File: src/rtl/uart_receiver_pkg.sv
// Shared definitions for the UART receiver: FSM encoding, frame constants and
// the baud_select rate table with its 16x oversampling divisor helper.
package uart_receiver_pkg;

  localparam int unsigned DATA_BITS  = 8;
  localparam int unsigned OVERSAMPLE = 16;
  localparam int unsigned MID_TICK   = 7;
  localparam int unsigned TICK_W     = 4;
  localparam int unsigned BITCNT_W   = 3;

  typedef enum logic [2:0] {
    ST_IDLE   = 3'd0,
    ST_START  = 3'd1,
    ST_DATA   = 3'd2,
    ST_PARITY = 3'd3,
    ST_STOP   = 3'd4
  } state_e;

  function automatic int unsigned baud_rate(input logic [2:0] sel);
    case (sel)
      3'd0:    return 300;
      3'd1:    return 1200;
      3'd2:    return 4800;
      3'd3:    return 9600;
      3'd4:    return 19200;
      3'd5:    return 38400;
      3'd6:    return 57600;
      default: return 115200;
    endcase
  endfunction

  // Clocks per sample tick, rounded to nearest and never below one.
  function automatic int unsigned baud_divisor(input int unsigned clk_freq, input logic [2:0] sel);
    int unsigned step;
    int unsigned div;
    step = baud_rate(sel) * OVERSAMPLE;
    div  = (clk_freq + step / 2) / step;
    return (div == 32'd0) ? 32'd1 : div;
  endfunction

endpackage

File: src/rtl/baud_controller.sv
// Generates sample_ENABLE, a one-clock pulse at 16x the selected baud rate.
module baud_controller
  import uart_receiver_pkg::*;
#(
  parameter int unsigned CLK_FREQ = 50000000
) (
  input  logic       reset,
  input  logic       clk,
  input  logic [2:0] baud_select,
  output logic       sample_ENABLE
);

  // The slowest rate has the largest divisor and sets the counter width.
  localparam int unsigned CNT_W = $clog2(baud_divisor(CLK_FREQ, 3'd0) + 1);

  logic [CNT_W-1:0] cnt_q, cnt_d;
  logic [CNT_W-1:0] div_last;
  logic             en_q, en_d;

  always_comb begin
    case (baud_select)
      3'd0:    div_last = CNT_W'(baud_divisor(CLK_FREQ, 3'd0) - 32'd1);
      3'd1:    div_last = CNT_W'(baud_divisor(CLK_FREQ, 3'd1) - 32'd1);
      3'd2:    div_last = CNT_W'(baud_divisor(CLK_FREQ, 3'd2) - 32'd1);
      3'd3:    div_last = CNT_W'(baud_divisor(CLK_FREQ, 3'd3) - 32'd1);
      3'd4:    div_last = CNT_W'(baud_divisor(CLK_FREQ, 3'd4) - 32'd1);
      3'd5:    div_last = CNT_W'(baud_divisor(CLK_FREQ, 3'd5) - 32'd1);
      3'd6:    div_last = CNT_W'(baud_divisor(CLK_FREQ, 3'd6) - 32'd1);
      default: div_last = CNT_W'(baud_divisor(CLK_FREQ, 3'd7) - 32'd1);
    endcase
  end

  // >= lets the counter recover at once when baud_select shrinks the divisor.
  always_comb begin
    cnt_d = cnt_q + CNT_W'(1);
    en_d  = 1'b0;
    if (cnt_q >= div_last) begin
      cnt_d = '0;
      en_d  = 1'b1;
    end
  end

  always_ff @(posedge clk or posedge reset) begin
    if (reset) begin
      cnt_q <= '0;
      en_q  <= 1'b0;
    end else begin
      cnt_q <= cnt_d;
      en_q  <= en_d;
    end
  end

  assign sample_ENABLE = en_q;

endmodule

File: src/rtl/uart_receiver.sv
// 8E1 UART receiver: 2-flop synchronized RxD, 16x oversampling, mid-bit sampling
// at tick 7, with registered data, valid pulse and sticky parity/framing flags.
module uart_receiver
  import uart_receiver_pkg::*;
#(
  parameter int unsigned CLK_FREQ = 50000000
) (
  input  logic       clk,
  input  logic       reset,
  input  logic [2:0] baud_select,
  input  logic       Rx_EN,
  input  logic       RxD,
  output logic [7:0] Rx_DATA,
  output logic       Rx_VALID,
  output logic       Rx_PERROR,
  output logic       Rx_FERROR
);

  state_e                state_q, state_d;
  logic                  rx_meta_q, rx_sync_q, rx_prev_q;
  logic [TICK_W-1:0]     tick_q, tick_d;
  logic [BITCNT_W-1:0]   bit_cnt_q, bit_cnt_d;
  logic [DATA_BITS-1:0]  shift_q, shift_d;
  logic                  par_err_q, par_err_d;
  logic [DATA_BITS-1:0]  data_q, data_d;
  logic                  valid_q, valid_d;
  logic                  perr_q, perr_d;
  logic                  ferr_q, ferr_d;

  logic sample_en;
  logic start_fall;
  logic mid_bit;

  baud_controller #(
    .CLK_FREQ (CLK_FREQ)
  ) u_baud (
    .reset         (reset),
    .clk           (clk),
    .baud_select   (baud_select),
    .sample_ENABLE (sample_en)
  );

  assign start_fall = rx_prev_q & ~rx_sync_q;
  assign mid_bit    = sample_en && (tick_q == TICK_W'(MID_TICK));

  // State and datapath registers; synchronizer idles at the line's mark level.
  always_ff @(posedge clk or posedge reset) begin
    if (reset) begin
      state_q   <= ST_IDLE;
      rx_meta_q <= 1'b1;
      rx_sync_q <= 1'b1;
      rx_prev_q <= 1'b1;
      tick_q    <= '0;
      bit_cnt_q <= '0;
      shift_q   <= '0;
      par_err_q <= 1'b0;
      data_q    <= '0;
      valid_q   <= 1'b0;
      perr_q    <= 1'b0;
      ferr_q    <= 1'b0;
    end else begin
      state_q   <= state_d;
      rx_meta_q <= RxD;
      rx_sync_q <= rx_meta_q;
      rx_prev_q <= rx_sync_q;
      tick_q    <= tick_d;
      bit_cnt_q <= bit_cnt_d;
      shift_q   <= shift_d;
      par_err_q <= par_err_d;
      data_q    <= data_d;
      valid_q   <= valid_d;
      perr_q    <= perr_d;
      ferr_q    <= ferr_d;
    end
  end

  // Next-state logic; dropping Rx_EN abandons any frame immediately.
  always_comb begin
    state_d = state_q;
    if (!Rx_EN) begin
      state_d = ST_IDLE;
    end else begin
      case (state_q)
        ST_IDLE:   if (start_fall) state_d = ST_START;
        ST_START:  if (mid_bit) state_d = rx_sync_q ? ST_IDLE : ST_DATA;
        ST_DATA:   if (mid_bit && (bit_cnt_q == BITCNT_W'(DATA_BITS - 1))) state_d = ST_PARITY;
        ST_PARITY: if (mid_bit) state_d = ST_STOP;
        ST_STOP:   if (mid_bit) state_d = ST_IDLE;
        default:   state_d = ST_IDLE;
      endcase
    end
  end

  // Datapath and outputs; nothing but the free-running tick moves while disabled.
  always_comb begin
    tick_d    = sample_en ? tick_q + TICK_W'(1) : tick_q;
    bit_cnt_d = bit_cnt_q;
    shift_d   = shift_q;
    par_err_d = par_err_q;
    data_d    = data_q;
    valid_d   = 1'b0;
    perr_d    = perr_q;
    ferr_d    = ferr_q;
    if (Rx_EN) begin
      case (state_q)
        ST_IDLE: begin
          if (start_fall) tick_d = '0;
        end
        ST_START: begin
          if (mid_bit && !rx_sync_q) begin
            perr_d    = 1'b0;
            ferr_d    = 1'b0;
            bit_cnt_d = '0;
          end
        end
        ST_DATA: begin
          if (mid_bit) begin
            shift_d   = {rx_sync_q, shift_q[DATA_BITS-1:1]};
            bit_cnt_d = bit_cnt_q + BITCNT_W'(1);
          end
        end
        ST_PARITY: begin
          if (mid_bit) par_err_d = ^{shift_q, rx_sync_q};
        end
        ST_STOP: begin
          if (mid_bit) begin
            data_d  = shift_q;
            ferr_d  = ~rx_sync_q;
            perr_d  = par_err_q;
            valid_d = rx_sync_q & ~par_err_q;
          end
        end
        default: ;
      endcase
    end
  end

  assign Rx_DATA   = data_q;
  assign Rx_VALID  = valid_q;
  assign Rx_PERROR = perr_q;
  assign Rx_FERROR = ferr_q;

endmodule

File: config.mk
export PLATFORM = asap7
export DESIGN_NAME = uart_receiver
export DESIGN_NICKNAME = d
export VERILOG_FILES = /design/src/rtl/uart_receiver_pkg.sv /design/src/rtl/baud_controller.sv /design/src/rtl/uart_receiver.sv
export SDC_FILE = /design/constraint.sdc
export NUM_CORES = 1
export LEC_CHECK = 0
export BUFFER_PORTS_ARGS = -buffer_cell BUFx2_ASAP7_75t_R
export CORE_MARGIN = 1
export CORE_UTILIZATION = 61
export CORNER = BC
export CTS_CLUSTER_DIAMETER = 20
export DETAILED_ROUTE_END_ITERATION = 6
export GPL_TIMING_DRIVEN = 0
export PLACE_DENSITY = 0.82
export SLEW_MARGIN = 20
export SYNTH_ARGS = -nofsm -noshare
export SYNTH_HDL_FRONTEND = slang
export SYNTH_HIERARCHICAL = 1
export SYNTH_MINIMUM_KEEP_SIZE = 0
export SYNTH_SLANG_ARGS = --single-unit
File: constraint.sdc
# times in ps, capacitances in fF
create_clock -name clk -period 350 [get_ports clk]
set_clock_uncertainty 20 [all_clocks]
set_input_delay 35 -clock clk [delete_from_list [all_inputs] [get_ports clk]]
set_output_delay 35 -clock clk [all_outputs]
set_load 1 [all_outputs]
==> results.md, run 1 <==
* Die ar. at 105 sq um
* Crit end category: flop
* Global-route usage over all layers at 0.0810
* Outcome: finished, final reports clean
* Post-CTS Repair Setup Buffers at 0
* RSZ-0062 raised after global routing: no
* Ys Warns at 33
* Via/cell ratio at about 6.5
* Comb pwr share at 0.313
* M2 wire length at about 250 um
* Period utilization at 0.881
* PD cells at approximately 9900 mW/mm^2
* Clk Latency, worst-skew pair at approximately 43 ps
* Final Setup Violations at 0
* Setup Slack @ Placement at around 50 ps
* Ys async rst share at 1.00
* Clock Pin Slew Worst Setup and Hold Paths at around 31 ps
* Main flop type after synthesis: DFFASRHQNx1
* Peak supply drop at roughly 2.6 mV
* Post-Place Cells at 409
* Final Hold Vio Count at 0
* Min-delay worst type: in -> async
* # clock sinks at 48
* Wirelength per Cell at ~1.5 um
* Post-synthesis instance total at about 290
* Die Ht at a little over 10 um
* FMAX at 3240 MHz
* Setup TNS at 0 ps
* Fin cells at ~420
* Routed M4 length at between 50 and 60 um
* CTS Buf Count at 5
* First-pass GRT wire length at approximately 1100 um
* Post-Synthesis Cell Area at 41.2 sq um
* Ant. Diodes at 0
* IO Port Bufs at 16
* Relative slew margins at 0.338
* Switching part of the total at 0.349
* Core ar. at roughly 66 sq um
* Sequential share of the synthesized area at 0.441
* Layout Nets at 368
* Flops & latches, synth at 48
* Static leakage at about 26 nW
* Max FO, Critical Path at 7
* Chip width at approximately 10 um
* Pint at roughly 300 uW
* CTS tree: done
* # Max-Cap Violations at 0
* Post-route setup slack at ~42 ps
* Final slew viol count at 0
* Clock share of power at 0.236
* Largest net degree at the start of global routing at 34
* M3 routed WL at approximately 320 um
* I/O Pins at 18
* GPL Wtd Cong at about 0.5
* Reg power frac at 0.451
* Vias in the first global route at about 2,500
* CTS resizes at 0
* Vias at roughly 2,700
* Synth cell types at 36
* Final WL at roughly 640 um
* CP startpoint kind: flop
* DRC at 0
* Remaining global-route overflow at 0
* Sw Pwr at 164 uW
* TritonRoute pass-1 iters at 2
* Initial DRC Count at 75
* Worst slew pin tran at 212 ps
* Clk buf depth at 2
* Initial Util at 0.625
* CTS root buf: BUFx2
* Placed Area at about 46 sq um
* Worst setup path category: reg -> reg
* Minimum clock period at 308 ps
* Finished Cell Area at around 47 sq um
* HPWL after detailed placement at between 400 and 500 um
* Cell row count at 30
* Share of cells above drive strength 1 at 0.323
* Worst path required time at between 300 and 400 ps
* Avg Synthesized Cell Area at 0.144 sq um
* H-Tree Depth at 2
* Antenna viol nets, final at 0
* Syn-to-layout area delta at 14.7%
* CP arrival at ~320 ps
## state kept, by name, summed over array words and instances (netlist names)
signal                count
tick_q                    4
Rx_DATA                   8
Rx_FERROR                 1
par_err_q                 1
bit_cnt_q                 3
Rx_VALID                  1
rx_prev_q                 1
rx_meta_q                 1
u_baud/cnt_q             14
shift_q                   8
Rx_PERROR                 1
rx_sync_q                 1
u_baud/sample_ENABLE      1
state_q                   3
## synth_stat cells (4+ instances only)
| cell | number | area share |
|---|---|---|
| BUFx3 | 4 | 0.0085 |
| NOR2x1 | 5 | 0.011 |
| AND2x2 | 14 | 0.030 |
| OR5x1 | 4 | 0.011 |
| AO21x1 | 19 | 0.040 |
| OR3x1 | 7 | 0.015 |
| NAND2x1 | 19 | 0.040 |
| DFFASRHQNx1 | 48 | 0.44 |
| OR2x2 | 4 | 0.0085 |
| OAI21x1 | 8 | 0.023 |
| INVx1 | 35 | 0.037 |
| BUFx2 | 7 | 0.012 |
| XNOR2x2 | 10 | 0.039 |
| AND3x1 | 28 | 0.059 |
| AOI21x1 | 11 | 0.031 |
| AO32x1 | 4 | 0.011 |
| XOR2x2 | 10 | 0.039 |
| OA211x2 | 5 | 0.014 |
| OA21x2 | 20 | 0.049 |
## kinds of logic (layout without fill, tap and decap cells)
| family | Yosys count | in the layout | synth area share |
|---|---|---|---|
| and+or+nand+nor | 95 | 95 | 0.218 |
| AOI/OAI and AO/OA | 73 | 73 | 0.189 |
| DFF | 48 | 48 | 0.441 |
| buffers and inverters | 48 | 77 | 0.0672 |
| xor gates and xnor gates | 21 | 21 | 0.0820 |
| other | 2 | 48 | 0.00212 |
## worst paths after layout
check	startpoint	to	slack [ps]	cells past startpoint
max in group asynchronous	reset	rx_sync_q	206	3
min in group clk	RxD	rx_meta_q	5	4
hold / removal	reset	u_baud/sample_ENABLE	1	3
setup / recovery	u_baud/cnt_q[3]	u_baud/cnt_q[13]	42	7
setup reg to reg	u_baud/cnt_q[3]	u_baud/cnt_q[13]	42	7
hold reg to reg	rx_meta_q	rx_sync_q	12	1
## cells in the final DEF, fill, tap and decap left out, types with 2 or more instances in the layout
| cell | instances |
|---|---|
| AO21x1 | 19 |
| AND4x1 | 2 |
| OA22x2 | 2 |
| AND2x2 | 14 |
| BUFx2 | 33 |
| OA21x2 | 20 |
| XOR2x2 | 10 |
| DFFASRHQNx1 | 48 |
| INVx1 | 35 |
| OR4x1 | 2 |
| AO32x1 | 4 |
| OA211x2 | 5 |
| OAI21x1 | 8 |
| BUFx3 | 4 |
| TIEHIx1 | 48 |
| AO22x1 | 3 |
| OR3x1 | 7 |
| NAND2x1 | 19 |
| NOR2x1 | 5 |
| AND3x1 | 28 |
| AOI21x1 | 11 |
| OR2x2 | 4 |
| OR5x1 | 4 |
| XNOR2x2 | 10 |
| AND2x4 | 2 |
| OR3x2 | 2 |
## layout make-up
type	count	area, sq um
well taps	60	1.75
tie cells	48	2.10
plain buffers	13	1.24
fillers	352	18.7
inverters	35	1.53
flip-flops and latches	48	18.2
clock buffers	6	0.598
multi-input cells	189	20.2
clock inverters	2	0.160
repair buffers	21	1.53
## critical path, cell delays in order, from the launching register on
cell and delay, ps:
DFFASRHQNx1 64, OR5x1 51, OR3x2 34, OR4x2 39, OR3x2 29, OR2x2 19
XOR2x2 25, AND2x4 13
## power by group through the flow
stage | clock network [mW] | logic, mW | registers (mW)
2_1_floorplan | 0 | 0.134 | 0.212
6_report | 0.111 | 0.147 | 0.212
5_1_grt | 0.116 | 0.154 | 0.215
3_5_place_dp | 0 | 0.145 | 0.217
4_1_cts | 0.112 | 0.146 | 0.212
3_3_place_gp | 0 | 0.143 | 0.216
## metal layers
layer  track usage  vias up  part of all wire
M1               -     1067                 -
M2           0.196     1535              0.39
M3           0.162      124              0.51
M4          0.0208       15             0.080
M5          0.0167        0             0.017
M6               0        0                 0
M7               0        -                 0
## metrics by stage
step	power (mW)	hold slack (ps)	util
CTS	0.470	2.21	0.716
detailed placement	0.361	11.2	0.699
finish	0.470	1.32	0.716
global placement	0.359	11.0	0.699
global route	0.485	2.66	0.716
floorplan	0.346	5.03	-
## what timing repair did
item	4_1_cts	5_1_grt
hold endpoints to repair	19	0
endpoints found under the setup margin	0	0
hold buffers	5	0
(Power assumes the default switching activity.)
==> run 2: changes to the inputs <==
--- a/config.mk
+++ b/config.mk
@@ -5,9 +5,11 @@
 export SDC_FILE = /design/constraint.sdc
 export NUM_CORES = 1
 export LEC_CHECK = 0
+export ABC_AREA = 1
 export BUFFER_PORTS_ARGS = -buffer_cell BUFx2_ASAP7_75t_R
+export CORE_ASPECT_RATIO = 0.7
 export CORE_MARGIN = 1
-export CORE_UTILIZATION = 61
+export CORE_UTILIZATION = 62
 export CORNER = BC
 export CTS_CLUSTER_DIAMETER = 20
 export DETAILED_ROUTE_END_ITERATION = 6
==> constraint.sdc (replaced) <==
# times in ps, capacitances in fF
create_clock -name clk -period 330 [get_ports clk]
set_clock_uncertainty 20 [all_clocks]
set_input_delay 33 -clock clk [delete_from_list [all_inputs] [get_ports clk]]
set_output_delay 33 -clock clk [all_outputs]
set_load 1 [all_outputs]
==> run 2 against run 1 <==
Net effect: setup slack better by 52 ps; maximum frequency is 31% higher; synthesized cell count is 22% higher; via count is 12% higher; die area is 13% higher; final cell count is 14% higher; sequential share of layout area is 5.1 points lower; non-clock buffer count is 6 lower; critical endpoint unchanged; largest cell class unchanged.
==> results.md, run 2 <==
* # Max-Cap Violations at 0 (unchanged)
* H-Tree Depth at 2 (unchanged)
* DRC at 0 (unchanged)
* Clk buf depth at 2 (unchanged)
* Period utilization at 0.715 (was 0.881)
* HPWL after detailed placement at 569 um (was 466 um)
* Antenna viol nets, final at 0 (unchanged)
* CTS tree: done (unchanged)
* Die ar. at 118 sq um (was 105 sq um)
* Largest cells by area after synthesis: DFFASRHQNx1, NOR2x1, XOR2x2 (was DFFASRHQNx1, AND3x1, OA21x2)
* Synth cell types at 33 (was 36)
* Most common cell after layout, fill and taps aside: INVx1
* PD cells at 13,600 mW/mm^2 (was 9930 mW/mm^2)
* Cell row count at 27 (was 30)
* Post-Place Cells at 464 (was 409)
* Main flop type after synthesis: DFFASRHQNx1 (unchanged)
* Relative slew margins at 0.338 (about the same)
* Setup Slack @ Placement at 89.7 ps (was 50.2 ps)
* Wirelength per Cell at 1.52 um (was 1.51 um)
* Post-CTS Repair Setup Buffers at 0 (unchanged)
* Worst-path cell chain: NOR2x1, NAND3x1, NOR3x1, NAND3x1, NOR3x1, XOR2x2, NOR2x1 (was OR5x1, OR3x2, OR4x2, OR3x2, OR2x2, XOR2x2, AND2x4)
* Clk Latency, worst-skew pair at 42 ps (was 43 ps)
* I/O Pins at 18 (unchanged)
* Largest net degree at the start of global routing at 34 (unchanged)
* Ys Warns at 33 (unchanged)
* Critical path's top delay family: simple AND/OR/NAND/NOR gates (unchanged)
* Static leakage at 29.4 nW (was 26.0 nW)
* CTS root buf: BUFx2 (unchanged)
* Min-delay worst type: in -> reg (was in -> async)
* Max reg flops at 14 (unchanged)
* Post-route setup slack at 93.9 ps (was 41.7 ps)
* Commonest non-fill, non-tap cells in the layout: INVx1, DFFASRHQNx1, TIEHIx1 (was DFFASRHQNx1, TIEHIx1, INVx1)
* Minimum clock period at 236 ps (was 308 ps)
* Flops & latches, synth at 48 (unchanged)
* FF-to-FF path depth at 7 (unchanged)
* Max FO, Critical Path at 4 (was 7)
* Outcome: finished, final reports clean (unchanged)
* TritonRoute pass-1 iters at 2 (unchanged)
* Via/cell ratio at 6.43 (was 6.50)
* Setup TNS at 0 ps (unchanged)
* Peak supply drop at 6.11 mV (was 2.57 mV)
* Min-delay src: RxD
* RR Endpoint: u_baud/cnt_q[13] (unchanged)
* Chip width at 12.6 um (was 10.2 um)
* IO Port Bufs at 14 (was 16)
* Worst setup path category: reg -> reg (unchanged)
* FF-to-FF Start: u_baud/cnt_q[3] (unchanged)
* CTS Buf Count at 5 (unchanged)
* RSZ-0062 raised after global routing: no (unchanged)
* FMAX at 4240 MHz (was 3240 MHz)
* Top-count cell post-synth: INVx1 (was DFFASRHQNx1)
* CP arrival at 244 ps (was 317 ps)
* Final Setup Violations at 0 (unchanged)
* Buf/Inv on CP at 0 (unchanged)
* Worst R2R Setup Slack at 94 ps (was 42 ps)
* Post-Synthesis Cell Area at 48.7 sq um (was 41.2 sq um)
* Hold Crit Depth at 4
* Worst slew pin tran at 212 ps (about the same)
* Vias in the first global route at 2,783 (was 2,521)
* Final slew viol count at 0 (unchanged)
* Vias at 3,078 (was 2,741)
* Final Hold Vio Count at 0 (unchanged)
* End of the worst hold path: rx_meta_q
* Final WL at 727 um (was 636 um)
* Crit end category: flop (unchanged)
* Layout Nets at 431 (was 368)
* Synth area leader: DFFASRHQNx1 (unchanged)
* Worst path required time at 338 ps (was 359 ps)
* FF+latch area at 18.2 sq um (unchanged)
* Fin cells at 479 (was 422)
* Filler cells at 406 (was 352)
* Ys async rst share at 1.00 (unchanged)
* Post-synthesis instance total at 350 (was 287)
* Global-route usage over all layers at 0.0786 (was 0.0810)
* Largest reg by FF count: u_baud/cnt_q (unchanged)
* Power Total at 739 uW (was 470 uW)
* Remaining global-route overflow at 0 (unchanged)
* Sequential share of the synthesized area at 0.374 (was 0.441)
* CP max stage delay at 59 ps (was 64 ps)
* Share of cells above drive strength 1 at 0.249 (was 0.323)
* Avg Synthesized Cell Area at 0.139 sq um (was 0.144 sq um)
* CP startpoint kind: flop (unchanged)
* Multi-input gate area at 25.9 sq um (was 20.2 sq um)
* Synth cell count leaders: INVx1, DFFASRHQNx1, NOR2x1, NAND2x1, AO21x1 (was DFFASRHQNx1, INVx1, AND3x1, OA21x2)
* First-pass GRT wire length at 1240 um (was 1100 um)
* Initial Util at 0.634 (was 0.625)
* Clock Pin Slew Worst Setup and Hold Paths at 32 ps (was 31 ps)
* Ant. Diodes at 0 (unchanged)
* Synth top area share at 0.374 (was 0.441)
* Hold slack at 2.27 ps (was 1.32 ps)
* # clock sinks at 48 (unchanged)
* Die Ht at 9.41 um (was 10.2 um)
* Syn-to-layout area delta at 12.1% (was 14.7%)
* CP max stage cell: DFFASRHQNx1 (unchanged)
* GPL Wtd Cong at 0.554 (was 0.505)
* Core ar. at 76.8 sq um (was 66.0 sq um)
* Initial DRC Count at 49 (was 75)
==> run 2: changes by cell type after synthesis, moves of 11 or more <==
cell,previous run,this run
AND3x1,28,11
INVx1,35,57
NOR2x1,5,47
NOR2x2,0,14
OA21x2,20,5
OAI21x1,8,22
XOR2x2,10,21
==> run 2: repair_timing <==
item | CTS | global route
resized for setup | 0 | 0
hold endpoints to repair | 18 | 0
hold buffers | 7 | 0
==> run 2: area by class of cell <==
class                           count  share of cell area
Timing Repair Buffer               21              0.0281
Sequential cell                    48               0.334
Buffer                              7              0.0273
Clock inverter                      2             0.00294
Tap cell                           54              0.0289
Inverter                           63              0.0540
Clock buffer                        6              0.0110
Tie cell                           48              0.0385
Multi-Input combinational cell    230               0.476
==> run 2: worst max-delay path by stage <==
stage                        to             from  slack, ps  cells past startpoint
6_report       u_baud/cnt_q[13]  u_baud/cnt_q[3]         94                      7
5_1_grt        u_baud/cnt_q[13]  u_baud/cnt_q[4]         85                      7
4_1_cts        u_baud/cnt_q[13]  u_baud/cnt_q[4]         95                      7
3_5_place_dp   u_baud/cnt_q[11]   baud_select[2]         90                     12
3_3_place_gp   u_baud/cnt_q[12]   baud_select[2]         92                     12
2_1_floorplan  u_baud/cnt_q[10]   baud_select[1]        106                     11
==> run 2: where the power goes <==
| part | total, mW | switching, mW | internal [mW] |
|---|---|---|---|
| Sequential | 0.259 | 0.0428 | 0.216 |
| Combinational | 0.362 | 0.208 | 0.153 |
| Clock | 0.119 | 0.0735 | 0.0453 |
==> run 2: stage by stage <==
step | instance area, sq um | utilization
after floorplan | 50.7 | -
after global placement | 53.3 | 0.694
after detailed placement | 53.3 | 0.694
after CTS | 54.5 | 0.710
after global routing | 54.5 | 0.710
final | 54.5 | 0.710
==> run 2: routing by layer <==
| layer | global-route usage | wire length [um] | vias to the layer above |
|---|---|---|---|
| M6 | 0 | 0 | 0 |
| M5 | 0.0103 | 7 | 0 |
| M4 | 0.0198 | 64 | 16 |
| M3 | 0.143 | 341 | 157 |
| M7 | 0 | 0 | - |
| M2 | 0.210 | 314 | 1728 |
| M1 | - | - | 1177 |
==> run 2: cell families (layout without fill, tap and decap cells) <==
family / Yosys count / after routing / share of synthesized area
AND/OR/NAND/NOR: 134 / 134 / 0.294
AO/OA/AOI/OAI: 70 / 70 / 0.153
buffers and inverters: 70 / 99 / 0.0911
flip-flops: 48 / 48 / 0.374
XOR/XNOR: 25 / 25 / 0.0830
other: 2 / 48 / 0.00180
adder cells (fa/ha/maj): 1 / 1 / 0.00270
==> run 2: worst register-to-register path: stages (launching register included) <==
cell         delay [ps]
DFFASRHQNx1          59
NOR2x1               19
NAND3x1              23
NOR3x1               24
NAND3x1              29
NOR3x1               17
XOR2x2               24
NOR2x1                8
==> run 3: changes to the inputs <==
--- a/config.mk
+++ b/config.mk
@@ -5,11 +5,11 @@
 export SDC_FILE = /design/constraint.sdc
 export NUM_CORES = 1
 export LEC_CHECK = 0
-export ABC_AREA = 1
+export ABC_AREA = 0
 export BUFFER_PORTS_ARGS = -buffer_cell BUFx2_ASAP7_75t_R
 export CORE_ASPECT_RATIO = 0.7
 export CORE_MARGIN = 1
-export CORE_UTILIZATION = 62
+export CORE_UTILIZATION = 61
 export CORNER = BC
 export CTS_CLUSTER_DIAMETER = 20
 export DETAILED_ROUTE_END_ITERATION = 6
==> constraint.sdc (replaced) <==
# times in ps, capacitances in fF
create_clock -name clk -period 226 [get_ports clk]
set_clock_uncertainty 20 [all_clocks]
set_input_delay 22.6 -clock clk [delete_from_list [all_inputs] [get_ports clk]]
set_output_delay 22.6 -clock clk [all_outputs]
set_load 1 [all_outputs]
==> run 3 against run 2 <==
Net effect: the run now ends with negative setup slack unresolved; final cell count fell by 9.2%; setup slack got worse by 130 ps; largest power group unchanged; clock-buffer cell count unchanged; critical path type unchanged.
==> results.md, run 3 (synthesis results as in run 1) <==
* Outcome: finished, violations left (was finished, final reports clean)
* Failing checks: negative setup slack
* Antenna viol nets, final at 0 (unchanged)
* Placed Area at 46.0 sq um (was 53.3 sq um)
* Routed M4 length at 77 um (was 64 um)
* CP startpoint kind: flop (unchanged)
* Share of cells above drive strength 1 at 0.371 (was 0.249)
* Wirelength per Cell at 1.61 um (was 1.52 um)
* Min-delay worst type: in -> async (was in -> reg)
* Chip width at 11.8 um (was 12.6 um)
* Static leakage at 29.8 nW (was 29.4 nW)
* Die ar. at 105 sq um (was 118 sq um)
* H-Tree Depth at 2 (unchanged)
* RSZ-0062 raised after global routing: yes (was no)
* Ant. Diodes at 0 (unchanged)
* Crit end category: flop (unchanged)
* # clock sinks at 48 (unchanged)
* DRC at 0 (unchanged)
* Vias at 2,897 (was 3,078)
* Period utilization at 1.14 (was 0.715)
* Hold slack at 3.30 ps (was 2.27 ps)
* Vias in the first global route at 2,611 (was 2,783)
* GPL Wtd Cong at 0.589 (was 0.554)
* FF-to-FF Start: u_baud/cnt_q[3] (unchanged)
* I/O Pins at 18 (unchanged)
* Critical path's top delay family: simple AND/OR/NAND/NOR gates (unchanged)
* Peak supply drop at 5.10 mV (was 6.11 mV)
* IO Port Bufs at 16 (was 14)
* Die Ht at 8.88 um (was 9.41 um)
* Syn-to-layout area delta at 20.3% (was 12.1%)
* Buf/Inv on CP at 0 (unchanged)
* Worst setup path category: reg -> reg (unchanged)
* Remaining global-route overflow at 0 (unchanged)
* Final Setup Violations at 15 (was 0)
* # Max-Cap Violations at 0 (unchanged)
* Final Core Density at 0.752 (was 0.710)
* Initial DRC Count at 85 (was 49)
* Final slew viol count at 0 (unchanged)
* CTS Buf Count at 5 (unchanged)
* HPWL after detailed placement at 485 um (was 569 um)
* TritonRoute pass-1 iters at 4 (was 2)
* Largest net degree at the start of global routing at 34 (unchanged)
* Worst slew pin tran at 213 ps (was 212 ps)
* M3 routed WL at 336 um (was 341 um)
* CTS tree: done (unchanged)
* Largest reg by FF count: u_baud/cnt_q (unchanged)
* Minimum clock period at 258 ps (was 236 ps)
* FMAX at 3880 MHz (was 4240 MHz)
* PD cells at 16,300 mW/mm^2 (was 13,600 mW/mm^2)
* Worst R2R Setup Slack at -32 ps (was 94 ps)
* CP max stage cell: DFFASRHQNx1 (unchanged)
* Clk Latency, worst-skew pair at 42 ps (about the same)
* Global-route usage over all layers at 0.0868 (was 0.0786)
* Worst path required time at 237 ps (was 338 ps)
* FF-to-FF path depth at 7 (unchanged)
* Finished Cell Area at 49.6 sq um (was 54.5 sq um)
* M2 wire length at 278 um (was 314 um)
* Cell row count at 25 (was 27)
* Clk buf depth at 2 (unchanged)
* Top cell by count, worst path: OR3x2
* First-pass GRT wire length at 1180 um (was 1240 um)
* Via/cell ratio at 6.66 (was 6.43)
* Commonest non-fill, non-tap cells in the layout: DFFASRHQNx1, TIEHIx1, INVx1, BUFx2, AND3x1 (was INVx1, DFFASRHQNx1, TIEHIx1)
* Final WL at 701 um (was 727 um)
* Relative slew margins at 0.334 (was 0.338)
* Worst-path cell chain: OR5x1, OR3x2, OR4x2, OR3x2, OR2x2, XOR2x2, AND2x4 (was NOR2x1, NAND3x1, NOR3x1, NAND3x1, NOR3x1, XOR2x2, NOR2x1)
* Post-route setup slack at -32.0 ps (was 93.9 ps)
* RR Endpoint: u_baud/cnt_q[13] (unchanged)
* Core ar. at 66.0 sq um (was 76.8 sq um)
* CTS root buf: BUFx2 (unchanged)
* Max FO, Critical Path at 2 (was 4)
* Max reg flops at 14 (unchanged)
* Initial Util at 0.625 (was 0.634)
* Clock Pin Slew Worst Setup and Hold Paths at 31 ps (was 32 ps)
* CP arrival at 269 ps (was 244 ps)
* Layout Nets at 391 (was 431)
* CP max stage delay at 47 ps (was 59 ps)
* Final Hold Vio Count at 0 (unchanged)
[run 3: repair_timing]
| item | in CTS | in global routing |
|---|---|---|
| setup endpoints to repair | 13 | 15 |
| hold buffers | 8 | 0 |
| pin swaps | 5 | 14 |
| cloned | 1 | 0 |
| gates resized for setup | 10 | 6 |
| setup buffers | 20 | 0 |
| hold endpoints to repair | 19 | 0 |
[run 3: per-layer routing]
metal  share of wire  global-route usage  up-vias
M1                 -                   -     1114
M3              0.48               0.162      155
M6                 0                   0        0
M5             0.013              0.0151        0
M7                 0                   0        -
M4              0.11              0.0240       14
M2              0.40               0.224     1614
[run 3: area by class of cell]
type	count	area [sq um]
multi-input combinational	189	20.5
sequential	48	18.2
fill	319	16.4
timing repair buffer	44	3.62
tie	48	2.10
inverter	35	1.57
tap	50	1.46
buffer	13	1.36
clock buffer	6	0.598
clock inverter	2	0.160
[run 3: how the worst max path moves through the flow]
stage                    start                to  cells after the start
6_report       u_baud/cnt_q[3]  u_baud/cnt_q[13]                      7
5_1_grt        u_baud/cnt_q[3]  u_baud/cnt_q[13]                      7
4_1_cts        u_baud/cnt_q[3]  u_baud/cnt_q[13]                      7
3_5_place_dp   u_baud/cnt_q[1]  u_baud/cnt_q[13]                      7
3_3_place_gp   u_baud/cnt_q[1]  u_baud/cnt_q[13]                      7
2_1_floorplan  u_baud/cnt_q[1]  u_baud/cnt_q[13]                      7
[run 3: through the flow]
step / power (mW) / instances / setup WS, ps / TNS (ps)
6_report: 0.808 / 435 / -32.0 / -117
5_1_grt: 0.833 / 435 / -34.6 / -165
4_1_cts: 0.796 / 436 / -32.6 / -104
3_5_place_dp: 0.569 / 399 / -72.3 / -361
3_3_place_gp: 0.566 / 399 / -70.8 / -345
2_1_floorplan: 0.546 / 333 / -57.0 / -131
[run 3: worst reg2reg max path: cells and delay by family, from the launching register on]
kind          cells  stage delay (ps)
xor+xnor          1               25
flops             1               47
simple gates      6              155
[run 3: power by group]
group	internal, mW	switching (mW)	total (mW)
sequential	0.276	0.0262	0.302
combinational	0.193	0.142	0.335
clock	0.0660	0.105	0.171
